## config.mk

```make
export PLATFORM = ihp-sg13g2
export DESIGN_NAME = pwm_dac_flat
export DESIGN_NICKNAME = d
export VERILOG_FILES = /design/src/rtl/pwm_dac_pkg.sv /design/src/rtl/pwm_dac_if.sv /design/src/rtl/pwm_dac_sample_fifo.sv /design/src/rtl/pwm_dac.sv /design/src/flat_wrapper.sv
export SDC_FILE = /design/constraint.sdc
export NUM_CORES = 1
export LEC_CHECK = 0
export BUFFER_PORTS_ARGS = -buffer_cell sg13g2_buf_4
export CORE_MARGIN = 20
export CORE_UTILIZATION = 30
export DETAILED_ROUTE_END_ITERATION = 8
export PLACE_DENSITY = 0.5
export SLEW_MARGIN = 0
export SYNTH_ARGS = -nofsm -noshare
export SYNTH_HDL_FRONTEND = slang
export SYNTH_SLANG_ARGS = --single-unit
```

## constraint.sdc

```tcl
create_clock -name clk -period 4.88 [get_ports clk]
set_clock_uncertainty 0.1 [all_clocks]
set_input_delay 0.976 -clock clk [delete_from_list [all_inputs] [get_ports clk]]
set_output_delay 0.976 -clock clk [all_outputs]
set_load 0.01 [all_outputs]
```

## src/rtl/pwm_dac_pkg.sv

```systemverilog
// pwm_dac_pkg
// Shared definitions for the PWM audio DAC slice: default sample width and
// FIFO depth, plus the bit positions used when the CPU-side MMIO status
// word is assembled from the underrun pulse and the FIFO level.
package pwm_dac_pkg;

    localparam int DEFAULT_WIDTH = 12;
    localparam int DEFAULT_DEPTH = 4;

    // MMIO status word layout: bit 0 = underrun, level starts at bit 1
    localparam int STATUS_UNDERRUN_BIT = 0;
    localparam int STATUS_LEVEL_LSB    = 1;

endpackage

```

## src/rtl/pwm_dac_if.sv

```systemverilog
// pwm_dac_if
// Valid/ready sample stream carrying unsigned WIDTH-bit duty codes.
//   sample_data  : duty code (source -> DAC)
//   sample_valid : sample_data is valid (source -> DAC)
//   sample_ready : DAC can accept a sample this cycle (DAC -> source)
// modport master is the sample source, modport slave is the DAC.
interface pwm_dac_if
    import pwm_dac_pkg::*;
#(
    parameter int WIDTH = DEFAULT_WIDTH
) ();

    logic [WIDTH-1:0] sample_data;
    logic             sample_valid;
    logic             sample_ready;

    modport master (
        output sample_data,
        output sample_valid,
        input  sample_ready
    );

    modport slave (
        input  sample_data,
        input  sample_valid,
        output sample_ready
    );

endinterface

```

## src/rtl/pwm_dac_sample_fifo.sv

```systemverilog
// sample_fifo
// Synchronous first-word-fall-through FIFO holding pending duty codes.
//   clk, rst_n : clock, asynchronous active-low reset
//   push, din  : write din when push and not full
//   pop        : discard the head entry when pop and not empty
//   dout       : head entry, valid whenever empty is low
//   full, empty, level : occupancy, all derived from registered pointers
module sample_fifo
    import pwm_dac_pkg::*;
#(
    parameter int WIDTH = DEFAULT_WIDTH,
    parameter int DEPTH = DEFAULT_DEPTH
) (
    input  logic                     clk,
    input  logic                     rst_n,
    input  logic                     push,
    input  logic [WIDTH-1:0]         din,
    input  logic                     pop,
    output logic [WIDTH-1:0]         dout,
    output logic                     full,
    output logic                     empty,
    output logic [$clog2(DEPTH):0]   level
);

    localparam int AW = $clog2(DEPTH);
    localparam int LW = AW + 1;

    logic [WIDTH-1:0] mem [DEPTH];
    // Pointers carry one extra MSB so that equal low bits can mean either
    // empty (MSBs equal) or full (MSBs differ).
    logic [LW-1:0]    wr_ptr;
    logic [LW-1:0]    rd_ptr;
    logic             do_push;
    logic             do_pop;

    assign level   = wr_ptr - rd_ptr;
    assign empty   = (wr_ptr == rd_ptr);
    assign full    = (level == LW'(DEPTH));
    assign do_push = push && !full;
    assign do_pop  = pop && !empty;
    assign dout    = mem[rd_ptr[AW-1:0]];

    always_ff @(posedge clk or negedge rst_n) begin
        if (!rst_n) begin
            wr_ptr <= '0;
            rd_ptr <= '0;
        end else begin
            if (do_push) wr_ptr <= wr_ptr + 1'b1;
            if (do_pop)  rd_ptr <= rd_ptr + 1'b1;
        end
    end

    // Storage needs no reset: resetting the pointers discards the contents.
    always_ff @(posedge clk) begin
        if (do_push) mem[wr_ptr[AW-1:0]] <= din;
    end

endmodule

```

## src/rtl/pwm_dac.sv

```systemverilog
// pwm_dac
// Consumer end of the audio sample path. Samples arriving on the valid/ready
// stream are queued in a small FIFO; one sample per 2^WIDTH-clock period is
// loaded as the duty code and rendered as a 1-bit PWM waveform.
//   clk, rst_n   : clock, asynchronous active-low reset
//   enable       : run the PWM; when low the output idles, FIFO still fills
//   smp          : sample stream (slave side), ready = FIFO not full
//   pwm_out      : registered PWM output
//   period_start : high during the first cycle of each period
//   underrun     : one-cycle pulse when a period starts with the FIFO empty
//   level        : FIFO occupancy for the MMIO status word
module pwm_dac
    import pwm_dac_pkg::*;
#(
    parameter int WIDTH = DEFAULT_WIDTH,
    parameter int DEPTH = DEFAULT_DEPTH
) (
    input  logic                   clk,
    input  logic                   rst_n,
    input  logic                   enable,
    pwm_dac_if.slave               smp,
    output logic                   pwm_out,
    output logic                   period_start,
    output logic                   underrun,
    output logic [$clog2(DEPTH):0] level
);

    logic [WIDTH-1:0] cnt;
    logic [WIDTH-1:0] cnt_next;
    logic [WIDTH-1:0] duty;
    logic [WIDTH-1:0] duty_next;
    logic [WIDTH-1:0] head;
    logic             load;
    logic             pop;
    logic             push;
    logic             underrun_next;
    logic             full;
    logic             empty;

    // Ready comes from registered FIFO state only; a slot freed by a pop
    // this cycle is offered to the source on the following cycle.
    assign smp.sample_ready = !full;
    assign push             = smp.sample_valid && !full;

    sample_fifo #(
        .WIDTH (WIDTH),
        .DEPTH (DEPTH)
    ) u_fifo (
        .clk   (clk),
        .rst_n (rst_n),
        .push  (push),
        .din   (smp.sample_data),
        .pop   (pop),
        .dout  (head),
        .full  (full),
        .empty (empty),
        .level (level)
    );

    // Idle parks the counter at its last value so the first enabled edge
    // wraps to zero and is therefore a load event.
    always_comb begin
        cnt_next      = '1;
        duty_next     = duty;
        load          = 1'b0;
        pop           = 1'b0;
        underrun_next = 1'b0;
        if (enable) begin
            cnt_next = cnt + 1'b1;
            load     = (cnt == '1);
            if (load) begin
                if (!empty) begin
                    duty_next = head;
                    pop       = 1'b1;
                end else begin
                    underrun_next = 1'b1;
                end
            end
        end
    end

    // pwm_out compares next-state values so the output lines up with cnt:
    // high for the first duty cycles of each period.
    always_ff @(posedge clk or negedge rst_n) begin
        if (!rst_n) begin
            cnt          <= '1;
            duty         <= '0;
            pwm_out      <= 1'b0;
            period_start <= 1'b0;
            underrun     <= 1'b0;
        end else begin
            cnt          <= cnt_next;
            duty         <= duty_next;
            pwm_out      <= enable && (cnt_next < duty_next);
            period_start <= load;
            underrun     <= underrun_next;
        end
    end

endmodule

```

## src/flat_wrapper.sv

```systemverilog
// flat-port wrapper written by rule: the top's interface ports become plain ports
module pwm_dac_flat import pwm_dac_pkg::*;
#(
    parameter int WIDTH = DEFAULT_WIDTH,
    parameter int DEPTH = DEFAULT_DEPTH
)
  (clk, rst_n, enable, pwm_out, period_start, underrun, level, smp_sample_data, smp_sample_valid, smp_sample_ready);
  pwm_dac_if #(.WIDTH(WIDTH)) smp_i ();
  input  logic clk;
  input  logic rst_n;
  input  logic enable;
  output logic pwm_out;
  output logic period_start;
  output logic underrun;
  output logic [$clog2(DEPTH):0] level;
  input wire logic [$bits(smp_i.sample_data)-1:0] smp_sample_data;
  input wire logic [$bits(smp_i.sample_valid)-1:0] smp_sample_valid;
  output wire logic [$bits(smp_i.sample_ready)-1:0] smp_sample_ready;
  assign smp_i.sample_data = smp_sample_data;
  assign smp_i.sample_valid = smp_sample_valid;
  assign smp_sample_ready = smp_i.sample_ready;
  pwm_dac #(.WIDTH(WIDTH), .DEPTH(DEPTH)) u_core (.clk(clk), .rst_n(rst_n), .enable(enable), .smp(smp_i), .pwm_out(pwm_out), .period_start(period_start), .underrun(underrun), .level(level));
endmodule
```

== After elaboration in Yosys (flattened, before gate mapping) ==
Memory sizes are Yosys's and may differ from the RTL's.
Cells that the tools add are included.

* Output and inout port bits: 7
* Bits of input ports: 16
* RAM bits: 48
* Register bits after elaboration: 33
* Logic and storage cells: 35
* Memories: 1

{| class="wikitable"
|+ Memories
! name !! words !! bits a word !! rd ports !! clocked after memory_dff !! wr ports !! RTL line !! RTL
|-
| u_core.u_fifo.mem || 4 || 12 || 1 || 0 || 1 || pwm_dac_sample_fifo.sv:28 || <nowiki>logic [WIDTH-1:0] mem [DEPTH];</nowiki>
|}

* Add/subtract/negate cells: 4
* Reduce and logical (&&, ||, !) cells: 6
* $lt $le $gt $ge: 1
* Multiplexer cells: 13
* Equality and inequality tests: 3

{| class="wikitable"
|+ Operators with widths
! operator !! count
|-
| 12-bit 2-to-1 mux || 4
|-
| 12-bit by 1-bit adder with 12-bit output, second input constant || 1
|-
| 12-bit == test, second input constant || 1
|-
| 12-bit < comparator || 1
|-
| 1-bit 2-to-1 mux || 9
|-
| 3-bit by 1-bit adder with 3-bit output, second input constant || 2
|-
| 1-bit logical AND || 4
|-
| 3-bit == test || 1
|-
| 3-bit == test, second input constant || 1
|-
| 3-bit subtractor || 1
|-
| 1-bit logical NOT || 2
|}

== Logic depth before layout (Yosys ltp) ==
Gate-level depths: netlist of the first run.

* Depth in word-level cells: 7
* Depth in mapped cells: 12
* Mapped depth without buffers: 9

== Modules after synthesis ==
Synthesis of the first run repeated with hierarchy kept, for this count alone.

* Cell total of the unflattened synthesis: 305
* Area, all modules: 7076.0 µm²

{| class="wikitable"
|+ By module, submodules not included
! module !! sequential area each (µm²) !! cells each !! times used !! area each (µm²)
|-
| sample_fifo || 2645.4 || 161 || 1 || 4490.6
|-
| pwm_dac || 1322.7 || 144 || 1 || 2585.3
|}

== Worst setup path before layout of the first run ==
No wires, ideal clock.

* Kind: input port to flip-flop
* Start point: in enable
* End point: reg u_core.pwm_out
* Buffers on the path: 2
* Path slack: 2.567 ns
* Setup time: 0.122 ns
* Required time: 4.658 ns
* Arrival time: 2.090 ns
* Stages on the path: 10
* Cell sequence: nand3b_1 -> buf_2 -> nor3_1 -> buf_4 -> mux2_1 -> a221oi_1 -> a21o_1 -> o21ai_1 -> a221oi_1 -> nor2_1

* Word-level cells in the longest chain between the ends: 3
* Elaborated cells on any way between the ends: 4
* Classes of those cells: 1 x order compare; 2 x mux; 1 x reduce/logical

{| class="wikitable"
|+ Ends and longest elaborated chain
! element !! RTL line !! RTL
|-
| start: declaration || flat_wrapper.sv:11 || <nowiki>input logic enable;</nowiki>
|-
| 12-bit 2-to-1 mux || pwm_dac.sv:68 || <nowiki>if (enable) begin</nowiki>
|-
| net u_core.duty_next[3] || pwm_dac.sv:31 || <nowiki>logic [WIDTH-1:0] duty_next;</nowiki>
|-
| 12-bit < comparator || pwm_dac.sv:94 || <nowiki>pwm_out <= enable && (cnt_next < duty_next);</nowiki>
|-
| 1-bit logical AND || pwm_dac.sv:94 ||
|-
| end signal: assignment || pwm_dac.sv:94 ||
|-
| end: declaration || pwm_dac.sv:22 || <nowiki>output logic pwm_out,</nowiki>
|}

The timed path passes the listed nets, and every way through them passes these cells.
A chain may end at the register's enable or synchronous reset.

== Final worst setup path of the first run ==
Same ends and word-level chain as after synthesis.

==> metrics.txt, run 1 <==
status finished, violations left; failing checks max-fanout violations; n_diodes 0; register area approximately 4000 um^2; Rel. slew slack roughly 74%; Startpoint Class input pin; Synth top area share just under 60%; data required time of the worst path approximately 5 ns; Post-Syn Instances slightly below 300; pre-CTS WS 2.00 ns; Sink Count 81; Detail Route Antenna Nets 0; min cycle time layout approximately 2.6 ns; Post-Syn Area between 6000 and 7000 um^2; grt ovf 0; fill count 1355; most area-hungry cell type in the Yosys netlist dfrbpq_1; fin util a little under two fifths; die width roughly 190 um; DR vias 2331; worst vdd ir 0.00285 V; die height about 190 um; Root Buffer buf_8; final cell count without fillers 390; Final HPWL DP between 8000 and 9000 um; Critical Path Sink Type flop; CP Buf/Inv Count 2; Hold WC Path Type reg -> reg; CORE AREA around 22000 um^2; #FFs+latches synth 81; max-fanout violation count 1; critical path class in -> reg; routability-driven placement congestion ratio 0.474; Slew Limit Fails 0; pwr/cell area ~340 nW/um^2; DRT Wirelength 11000 um; Pre-antenna DRT Iters 4; largest net degree at the start of global routing 17; synthesized area per cell 23.8 um^2; setup TNS 0 ns; Crit Path Max Fanout 7; Tapcells 0; initial antenna violation count 0; GRT Overall Usage roughly 4.4%; crit-path most repeated cell a221oi_1; final hold viol count 0; Synth area leaders dfrbpq_1, mux2_1, mux4_1; cts bufs inserted 17; Reg clk slew, reported paths 0.03 ns; Iter 0 DRT Violations 77; area post-placement 7500 um^2; IO Port Bufs 22; DRC errors left 0; first-pass GRT wire length 17700 um; nets about 390; commonest non-fill, non-tap cell in the layout dfrbpq_1; footprint of the multi-input gates 2700 um^2; H-Tree Depth 4; Seq/Total Area, Yosys a little under 60%; Cells after DPL 358; Area Growth Syn to Fin 21.0%; MaxCap Viol Count 0; final hold slack between 0.15 and 0.2 ns; # IOs 23; Initial Utilization approximately 30%; Skew-Pair Late Insertion Delay 0.30 ns; slowest stage delay, CP 0.30 ns; Slowest-stage cell, CP nor3_1; commonest non-fill, non-tap cells in the layout dfrbpq_1, mux2_1, tiehi; Final period util a little over half; leak pwr roughly 930 nW; fin worst setup slack roughly 2.3 ns; layout cell share with drive strength beyond 1 about a tenth; WP data arrival approximately 2.7 ns; row count 39; Least-Margin Pin Slew 0.651 ns; RSZ-0062 raised after global routing no; Ys Warns 1; CP Cell Sequence buf_4, nand3b_1, nor3_1, buf_1, mux2_1, a221oi_1, a21o_1, o21ai_1, a221oi_1, nor2_1; TritonCTS clock tree built; Max Freq 0.389 GHz; Max clock buf depth 2; setup bufs post-CTS 0; total die area about 37000 um^2; # setup viols final 0; delay-heaviest family, CP simple AND/OR/NAND/NOR gates; Final Cell Area 8340 um^2; Tot Pwr between 2 and 3 mW; Via density roughly 6; drt wl/cell roughly 28 um; CTS Hold Bufs 0; vias in the first global route around 2.6k; CTS resizes 0; post-synth cell types 32
[state kept, by name (all words and copies together), names as in the netlist]
name                  cells
u_core.u_fifo.mem        48
u_core.period_start       1
u_core.u_fifo.wr_ptr      3
u_core.u_fifo.rd_ptr      3
u_core.duty              12
u_core.cnt               12
u_core.pwm_out            1
u_core.underrun           1
[cell usage after synthesis]
master,count
nor2_1,11
and3_1,1
or3_1,1
a221oi_1,5
buf_1,9
a21oi_1,4
buf_4,3
nand4_1,2
tiehi,1
or4_1,1
dfrbpq_1,81
nand2b_1,4
a22oi_1,1
nor3_1,5
buf_8,1
mux4_1,12
xnor2_1,13
or3_2,1
or2_1,6
inv_1,10
nor2b_1,2
nand3b_1,1
mux2_1,59
o21ai_1,8
nor3_2,1
nor4_1,9
and2_1,12
a21o_1,8
buf_2,3
nand2_1,7
xor2_1,5
nand3_1,2
[worst reg2reg max path, stage by stage, from the launching register on]
cell	delay [ns]
dfrbpq_1	0.19
nor4_1	0.25
nand3b_1	0.33
nor3_1	0.30
buf_1	0.25
mux2_1	0.22
a221oi_1	0.15
a21o_1	0.14
o21ai_1	0.07
a221oi_1	0.16
nor2_1	0.06
[cell families after synthesis]
logic type | share of synthesized area [%]
other | 0.105
flip-flops | 57.6
AO/OA/AOI/OAI | 4.27
XOR/XNOR | 3.79
buffers and inverters | 3.11
multiplexers | 22.2
AND/OR/NAND/NOR | 8.93
[final timing paths]
kind / to / start / depth (start not counted) / slack, ns
min reg2reg: u_core.u_fifo.wr_ptr[2]$_DFFE_PN0P_ / u_core.u_fifo.wr_ptr[2]$_DFFE_PN0P_ / 1 / 0.19
max in group asynchronous: u_core.u_fifo.rd_ptr[1]$_DFFE_PN0P_ / rst_n / 3 / 3.34
max: u_core.pwm_out$_DFF_PN0_ / enable / 10 / 2.31
max reg2reg: u_core.pwm_out$_DFF_PN0_ / u_core.cnt[9]$_DFF_PN1_ / 10 / 2.56
min: u_core.u_fifo.wr_ptr[2]$_DFFE_PN0P_ / u_core.u_fifo.wr_ptr[2]$_DFFE_PN0P_ / 1 / 0.19
min in group asynchronous: u_core.duty[3]$_DFF_PN0_ / rst_n / 1 / 0.78
[final cells by class]
type                       count  share of cell area, %
sequential                    81                   47.6
timing repair buffer          38                   5.22
clock buffer                  17                   8.99
tie                           48                   4.18
clock inverter                15                  0.980
multi-input combinational    181                   32.4
inverter                      10                  0.653
[where the power goes]
group	switching [mW]	internal [mW]
Combinational	0.302	0.430
Sequential	0.110	1.30
Clock	0.222	0.499
[metal layers]
metal | GRT usage (%) | up-vias | wire length [um]
Metal5 | 0 | - | 0
Metal4 | 0 | 0 | 58
Metal3 | 7.22 | 14 | 5020
Metal2 | 10.7 | 1062 | 5880
Metal1 | - | 1255 | -
Note: power is estimated with default switching activity, not from simulation.
==> run 2: changes to the inputs <==
- PLACE_DENSITY: 0.5 -> 0.52
- clock period: 4.88 -> 2.3 ns (I/O delays scaled with it)
==> run 2 against run 1 <==
The flow still finishes with violations (max-fanout violations). Clock-buffer cell count is the same. Die area did not move. Flip-flop and latch count unchanged. Sequential power up 110%. Worst setup slack worse by 2.0 ns. Critical path depth unchanged. Sequential share of layout area shrank 0.42 points. Global-route usage shrank 0.30 points. Wire length is 3.1% lower. Largest power group unchanged. Non-clock buffer count rose by 6. First-iteration DRC count shrank 16%. Cell area up 0.89%.
==> metrics.txt, run 2 (synthesis gave the netlist of run 1 again) <==
status finished, violations left; failing checks max-fanout violations; worst vdd ir 0.00654 V (+130%); setup bufs post-CTS 0 (unchanged); reg-to-reg slack, setup 0.30 ns (-2.26 ns); Initial Utilization 30.9% (unchanged); R2R depth 10 (unchanged); Pre-antenna DRT Iters 4 (unchanged); Tot Pwr 6.09 mW (+110%); DRT Wirelength 10600 um (-3.1%); Max clock buf depth 2 (unchanged); IO Port Bufs 22 (unchanged); leak pwr 930 nW (about the same); first-pass GRT wire length 16600 um (-6.0%); die height 192 um (unchanged); data required time of the worst path 2.37 ns (-2.59 ns); max reg flops 48 (unchanged); DR vias 2293 (-1.6%); # setup viols final 0 (unchanged); MaxCap Viol Count 0 (unchanged); Max Freq roughly 0.50 GHz; grt ovf 0 (unchanged); pwr/cell area 724 nW/um^2 (+110%); Tapcells 0 (unchanged); Final period util 86.8%; CTS resizes 0 (unchanged); Metal3 Routed Length 4920 um (-2.2%); Reg clk slew, reported paths 0.03 ns (about the same); Final HPWL DP 8110 um (-3.1%); Via density 5.79 (-3.1%); routed length on Metal2 5670 um (-3.6%); Skew-Pair Late Insertion Delay 0.29 ns (about the same); Root Buffer buf_8; TritonCTS clock tree built; largest net degree at the start of global routing 17 (unchanged); commonest non-fill, non-tap cell in the layout dfrbpq_1; setup TNS 0 ns (unchanged); Iter 0 DRT Violations 65 (-16%); final hold slack 0.188 ns (+0.00181 ns); max-fanout violation count 1 (unchanged); Critical Path Sink Type flop; # IOs 23 (unchanged); Detail Route Antenna Nets 0 (unchanged); Area Growth Syn to Fin 22.1%; die width 192 um (unchanged); CORE AREA 22300 um^2 (unchanged); drt wl/cell 26.8 um (-4.6%); Hold WC Path Type reg -> reg; nets 399 (+1.5%); DRC errors left 0 (unchanged); min cycle time layout around 2 ns; Rel. slew slack 80.9% (+6.8 points); final hold viol count 0 (unchanged); H-Tree Depth 4 (unchanged); vias in the first global route 2558 (-2.7%); layout cell share with drive strength beyond 1 11.9% (+1.4 points); Startpoint Class flop; initial antenna violation count 0 (unchanged); R2R Path End u_core.pwm_out$_DFF_PN0_; worst hold path depth 1 (unchanged); GRT Overall Usage 4.07% (-0.30 points); WP data arrival 2.07 ns (-0.58 ns); Sink Count 81 (unchanged); Slew Limit Fails 0 (unchanged); worst hold endpoint u_core.u_fifo.wr_ptr[2]$_DFFE_PN0P_; fin util 37.7% (+0.33 points); critical path class reg -> reg; CTS Hold Bufs 0 (unchanged); Crit Path Max Fanout 7 (unchanged); routability-driven placement congestion ratio 0.471 (-0.65%); commonest non-fill, non-tap cells in the layout dfrbpq_1, mux2_1, tiehi; row count 39 (unchanged); RSZ-0062 raised after global routing no; RR Startpoint u_core.u_fifo.rd_ptr[0]$_DFFE_PN0P_; Least-Margin Pin Slew 0.479 ns (-0.172 ns); n_diodes 0 (unchanged); WL Metal4 42 um (-28%); total die area 36700 um^2 (unchanged); worst hold start u_core.u_fifo.wr_ptr[2]$_DFFE_PN0P_; cts bufs inserted 17 (unchanged)
-- run 2: cell type report --
cell class | instances | area, um^2
multi-input cells | 181 | 2700
clock inverters | 15 | 81.6
fillers | 1348 | 13900
inverters | 10 | 54.4
flip-flops and latches | 81 | 3970
repair buffers | 44 | 510
tie cells | 48 | 348
clock buffers | 17 | 749
-- run 2: power by group --
part | internal, mW | switching [mW]
combinational | 0.932 | 0.630
sequential | 2.76 | 0.235
clock | 1.06 | 0.466
total | 4.76 | 1.33
-- run 2: worst max-delay path by stage --
stage | end | slack [ns] | start
after global routing | u_core.pwm_out$_DFF_PN0_ | 0.08 | u_core.u_fifo.rd_ptr[0]$_DFFE_PN0P_
after CTS | u_core.pwm_out$_DFF_PN0_ | 0.28 | u_core.u_fifo.rd_ptr[0]$_DFFE_PN0P_
after detailed placement | u_core.pwm_out$_DFF_PN0_ | 0.23 | enable
final | u_core.pwm_out$_DFF_PN0_ | 0.30 | u_core.u_fifo.rd_ptr[0]$_DFFE_PN0P_
after global placement | u_core.pwm_out$_DFF_PN0_ | 0.25 | enable
after floorplan | u_core.pwm_out$_DFF_PN0_ | 0.44 | u_core.cnt[1]$_DFF_PN1_
-- run 2: metal layers --
metal	global-route usage, %	vias to the layer above	part of all wire, %
Metal1	-	1263	-
Metal4	0	0	0.40
Metal2	9.40	1022	53
Metal3	7.12	8	46
Metal5	0	-	0
-- run 2: critical path, cell delays in order, from the launching register on --
cell	delay [ns]
dfrbpq_1	0.29
xor2_1	0.22
nor3_2	0.13
nor3_1	0.26
buf_1	0.22
mux2_1	0.21
nor2b_1	0.09
nor3_1	0.09
nor4_1	0.06
a221oi_1	0.14
nor2_1	0.06
-- run 2: metrics by stage --
stage	instances	setup slack [ns]	instance area, um^2
after floorplan	336	0.444	7230
after global placement	364	0.251	7580
after detailed placement	364	0.233	7580
after CTS	396	0.277	8410
after global routing	396	0.0760	8410
final	396	0.303	8410
==> run 3: changes to the inputs <==
- ABC_AREA: default -> 1
==> run 3 against run 2 <==
The run still ends with max-fanout violations unresolved. Clock power is essentially flat. Wire length grew 4.1%. Synthesized cell count grew 42%. Total power shrank 5.9%. Area after synthesis shrank 1.8%. Register-to-register slack lost 0.08 ns. Maximum frequency shrank 3.9%. First-iteration DRC count grew 51%. Sequential power shrank 4%.
==> metrics.txt, run 3 <==
status finished, violations left; failing checks max-fanout violations; cts bufs inserted 17 (unchanged); Slowest-stage cell, CP dfrbpq_2; slowest stage delay, CP 0.19 ns (-0.10 ns); setup TNS 0 ns (unchanged); Synth top area share 58.6% (+1.0 points); most area-hungry cell type in the Yosys netlist dfrbpq_1; CORE AREA 22100 um^2 (-0.95%); Sink Count 81 (unchanged); WL Metal4 91 um (+120%); Tapcells 0 (unchanged); Root Buffer buf_8; Skew-Pair Late Insertion Delay 0.30 ns (about the same); H-Tree Depth 4 (unchanged); first-pass GRT wire length 17800 um (+7.4%); final hold viol count 0 (unchanged); IO Port Bufs 22 (unchanged); critical path class reg -> reg; layout cell share with drive strength beyond 1 9.14% (-2.7 points); #FFs+latches synth 81 (unchanged); Final period util 90.4% (+3.5 points); post-synthesis simple-gate area fraction 16.2% (+7.3 points); CP Cell Sequence nor2_2, nand4_1, nor3_2, nand4_1, nor2_2, nand3_1, buf_4, buf_2, buf_4, o21ai_1, a22oi_1, nand2_1, nand2_1, nand2_1, nand2_1, a21oi_1; post-synth cell types 24 (-25%); Ys Warns 1 (unchanged); routed length on Metal2 5720 um (+0.86%); synthesized area per cell 16.5 um^2 (-31%); DRC errors left 0 (unchanged); worst hold start u_core.u_fifo.rd_ptr[2]$_DFFE_PN0P_; Crit Path Max Fanout 7 (unchanged); XOR/XNOR share of the synthesized area 1.93% (-1.9 points); Slew Limit Fails 0 (unchanged); Hold WC Path Type reg -> reg; n_diodes 0 (unchanged); top_reg_cell synth dfrbpq_1; Reg clk slew, reported paths 0.03 ns (about the same); Max Freq 0.481 GHz (-3.9%); clock share of power 26.6% (+1.5 points); Rel. slew slack 84.1% (+3.2 points); Via density 5.39 (-6.9%); commonest non-fill, non-tap cell in the layout dfrbpq_1; Combinational Power Share 23.2% (-2.5 points); pre-CTS WS 0.150 ns (-0.0823 ns); die height 190 um (-0.70%); Startpoint Class flop; final cell count without fillers 536 (+35%); Synth area leaders dfrbpq_1, nand2_1, a21oi_1; CP Buf/Inv Count 3 (+2); DR vias 2888 (+26%); Max clock buf depth 2 (unchanged); min cycle time layout 2.08 ns (+0.0813 ns); start point of the critical path u_core.cnt[0]$_DFF_PN1_; CTS Hold Bufs 0 (unchanged); final hold slack 0.183 ns (-0.00532 ns); routability-driven placement congestion ratio 0.474 (+0.64%); leak pwr 894 nW (-3.8%); Initial Utilization 30.6% (-0.25 points); die width 190 um (-0.70%); drt wl/cell 20.7 um (-23%); Cells after DPL 496 (+36%); mux share of post-synthesis cell area 0% (-22 points); nets 539 (+35%); # setup viols final 0 (unchanged); Metal3 Routed Length 5260 um (+6.9%); largest net degree at the start of global routing 17 (unchanged); largest family of logic cells by synthesized area simple AND/OR/NAND/NOR gates; total net switching power 1.44 mW (+8.0%); fin util 37.9% (+0.21 points); max-fanout violation count 1 (unchanged); Tot Pwr 5.73 mW (-5.9%); pwr/cell area 684 nW/um^2 (-5.6%); Post-Syn Instances 411 (+42%); fill count 1443 (+7.0%); grt ovf 0 (unchanged); commonest non-fill, non-tap cells in the layout dfrbpq_1, nand2_1, inv_1; fin worst setup slack 0.222 ns (-0.0813 ns); Detail Route Antenna Nets 0 (unchanged); RSZ-0062 raised after global routing no; Iter 0 DRT Violations 98 (+51%); Commonest cells post-synth dfrbpq_1, nand2_1, a21oi_1; MaxCap Viol Count 0 (unchanged); crit-path most repeated cell nand2_1; total die area 36200 um^2 (-1.4%); Pre-antenna DRT Iters 4 (unchanged); Area Growth Syn to Fin 23.8%; vias in the first global route 3008 (+18%); RR Startpoint u_core.cnt[0]$_DFF_PN1_; delay-heaviest family, CP simple AND/OR/NAND/NOR gates; data required time of the worst path 2.36 ns (about the same); Post-Syn Area 6770 um^2 (-1.8%); Least-Margin Pin Slew 0.399 ns (-0.0807 ns); sequential share of power 50.2% (+0.9 points); Seq/Total Area, Yosys 58.6% (+1.0 points); # IOs 23 (unchanged); Critical Path Sink Type flop; Final Cell Area 8380 um^2 (-0.41%); Switching Share 25.1% (+3.2 points); DRT Wirelength 11100 um (+4.1%); complex-gate fraction of the synthesized area 16.1% (+12 points); worst vdd ir 0.0227 V (+250%); area post-placement 7470 um^2 (-1.5%); top-count cell post-synth dfrbpq_1; initial antenna violation count 0 (unchanged); Final HPWL DP 8490 um (+4.7%); WP data arrival 2.14 ns (+0.07 ns); Internal 4.29 mW (-9.8%); GRT Overall Usage 4.33% (+0.25 points); row count 39 (unchanged); TritonCTS clock tree built; max reg flops 48 (unchanged)
==> run 3: power by group through the flow <==
stage | logic (mW) | registers, mW | clock network, mW
CTS | 1.33 | 2.88 | 1.56
floorplan | 0.922 | 2.83 | 0
finish | 1.33 | 2.87 | 1.52
global route | 1.52 | 2.92 | 1.61
detailed placement | 1.33 | 2.89 | 0
global placement | 1.31 | 2.88 | 0
==> run 3: logic make-up (layout without fill, tap and decap cells) <==
group / Yosys count / in the layout
AO/OA/AOI/OAI: 112 / 112
buffers and inverters: 66 / 144
AND/OR/NAND/NOR: 142 / 142
other: 1 / 48
XOR/XNOR: 9 / 9
flip-flops: 81 / 81
==> run 3: what timing repair did <==
item	in CTS	in global routing
setup buffers	0	8
endpoints found under the setup margin	0	1
gates resized for setup	0	5
==> run 3: worst paths after layout <==
| check | to | slack, ns | depth (start not counted) |
|---|---|---|---|
| hold / removal | u_core.u_fifo.rd_ptr[2]$_DFFE_PN0P_ | 0.18 | 1 |
| setup / recovery | u_core.pwm_out$_DFF_PN0_ | 0.22 | 16 |
| max in group asynchronous | u_core.duty[8]$_DFF_PN0_ | 1.38 | 3 |
| hold reg to reg | u_core.u_fifo.rd_ptr[2]$_DFFE_PN0P_ | 0.18 | 1 |
| setup reg to reg | u_core.pwm_out$_DFF_PN0_ | 0.22 | 16 |
| min in group asynchronous | u_core.period_start$_DFF_PN0_ | 0.25 | 1 |
==> run 3: area by class of cell <==
type | count | area (um^2) | area share (%)
Multi-Input combinational cell | 263 | 2320 | 27.7
Clock inverter | 15 | 81.6 | 0.975
Inverter | 48 | 261 | 3.12
Sequential cell | 81 | 3970 | 47.4
Clock buffer | 17 | 749 | 8.95
Timing Repair Buffer | 64 | 644 | 7.69
Tie cell | 48 | 348 | 4.16
==> run 3: layer usage <==
layer   track usage (%)  part of all wire, %  up-vias
Metal1                -                    -     1599
Metal2             9.68                   52     1273
Metal3             7.80                   47       16
Metal4                0                 0.82        0
Metal5                0                    0        -
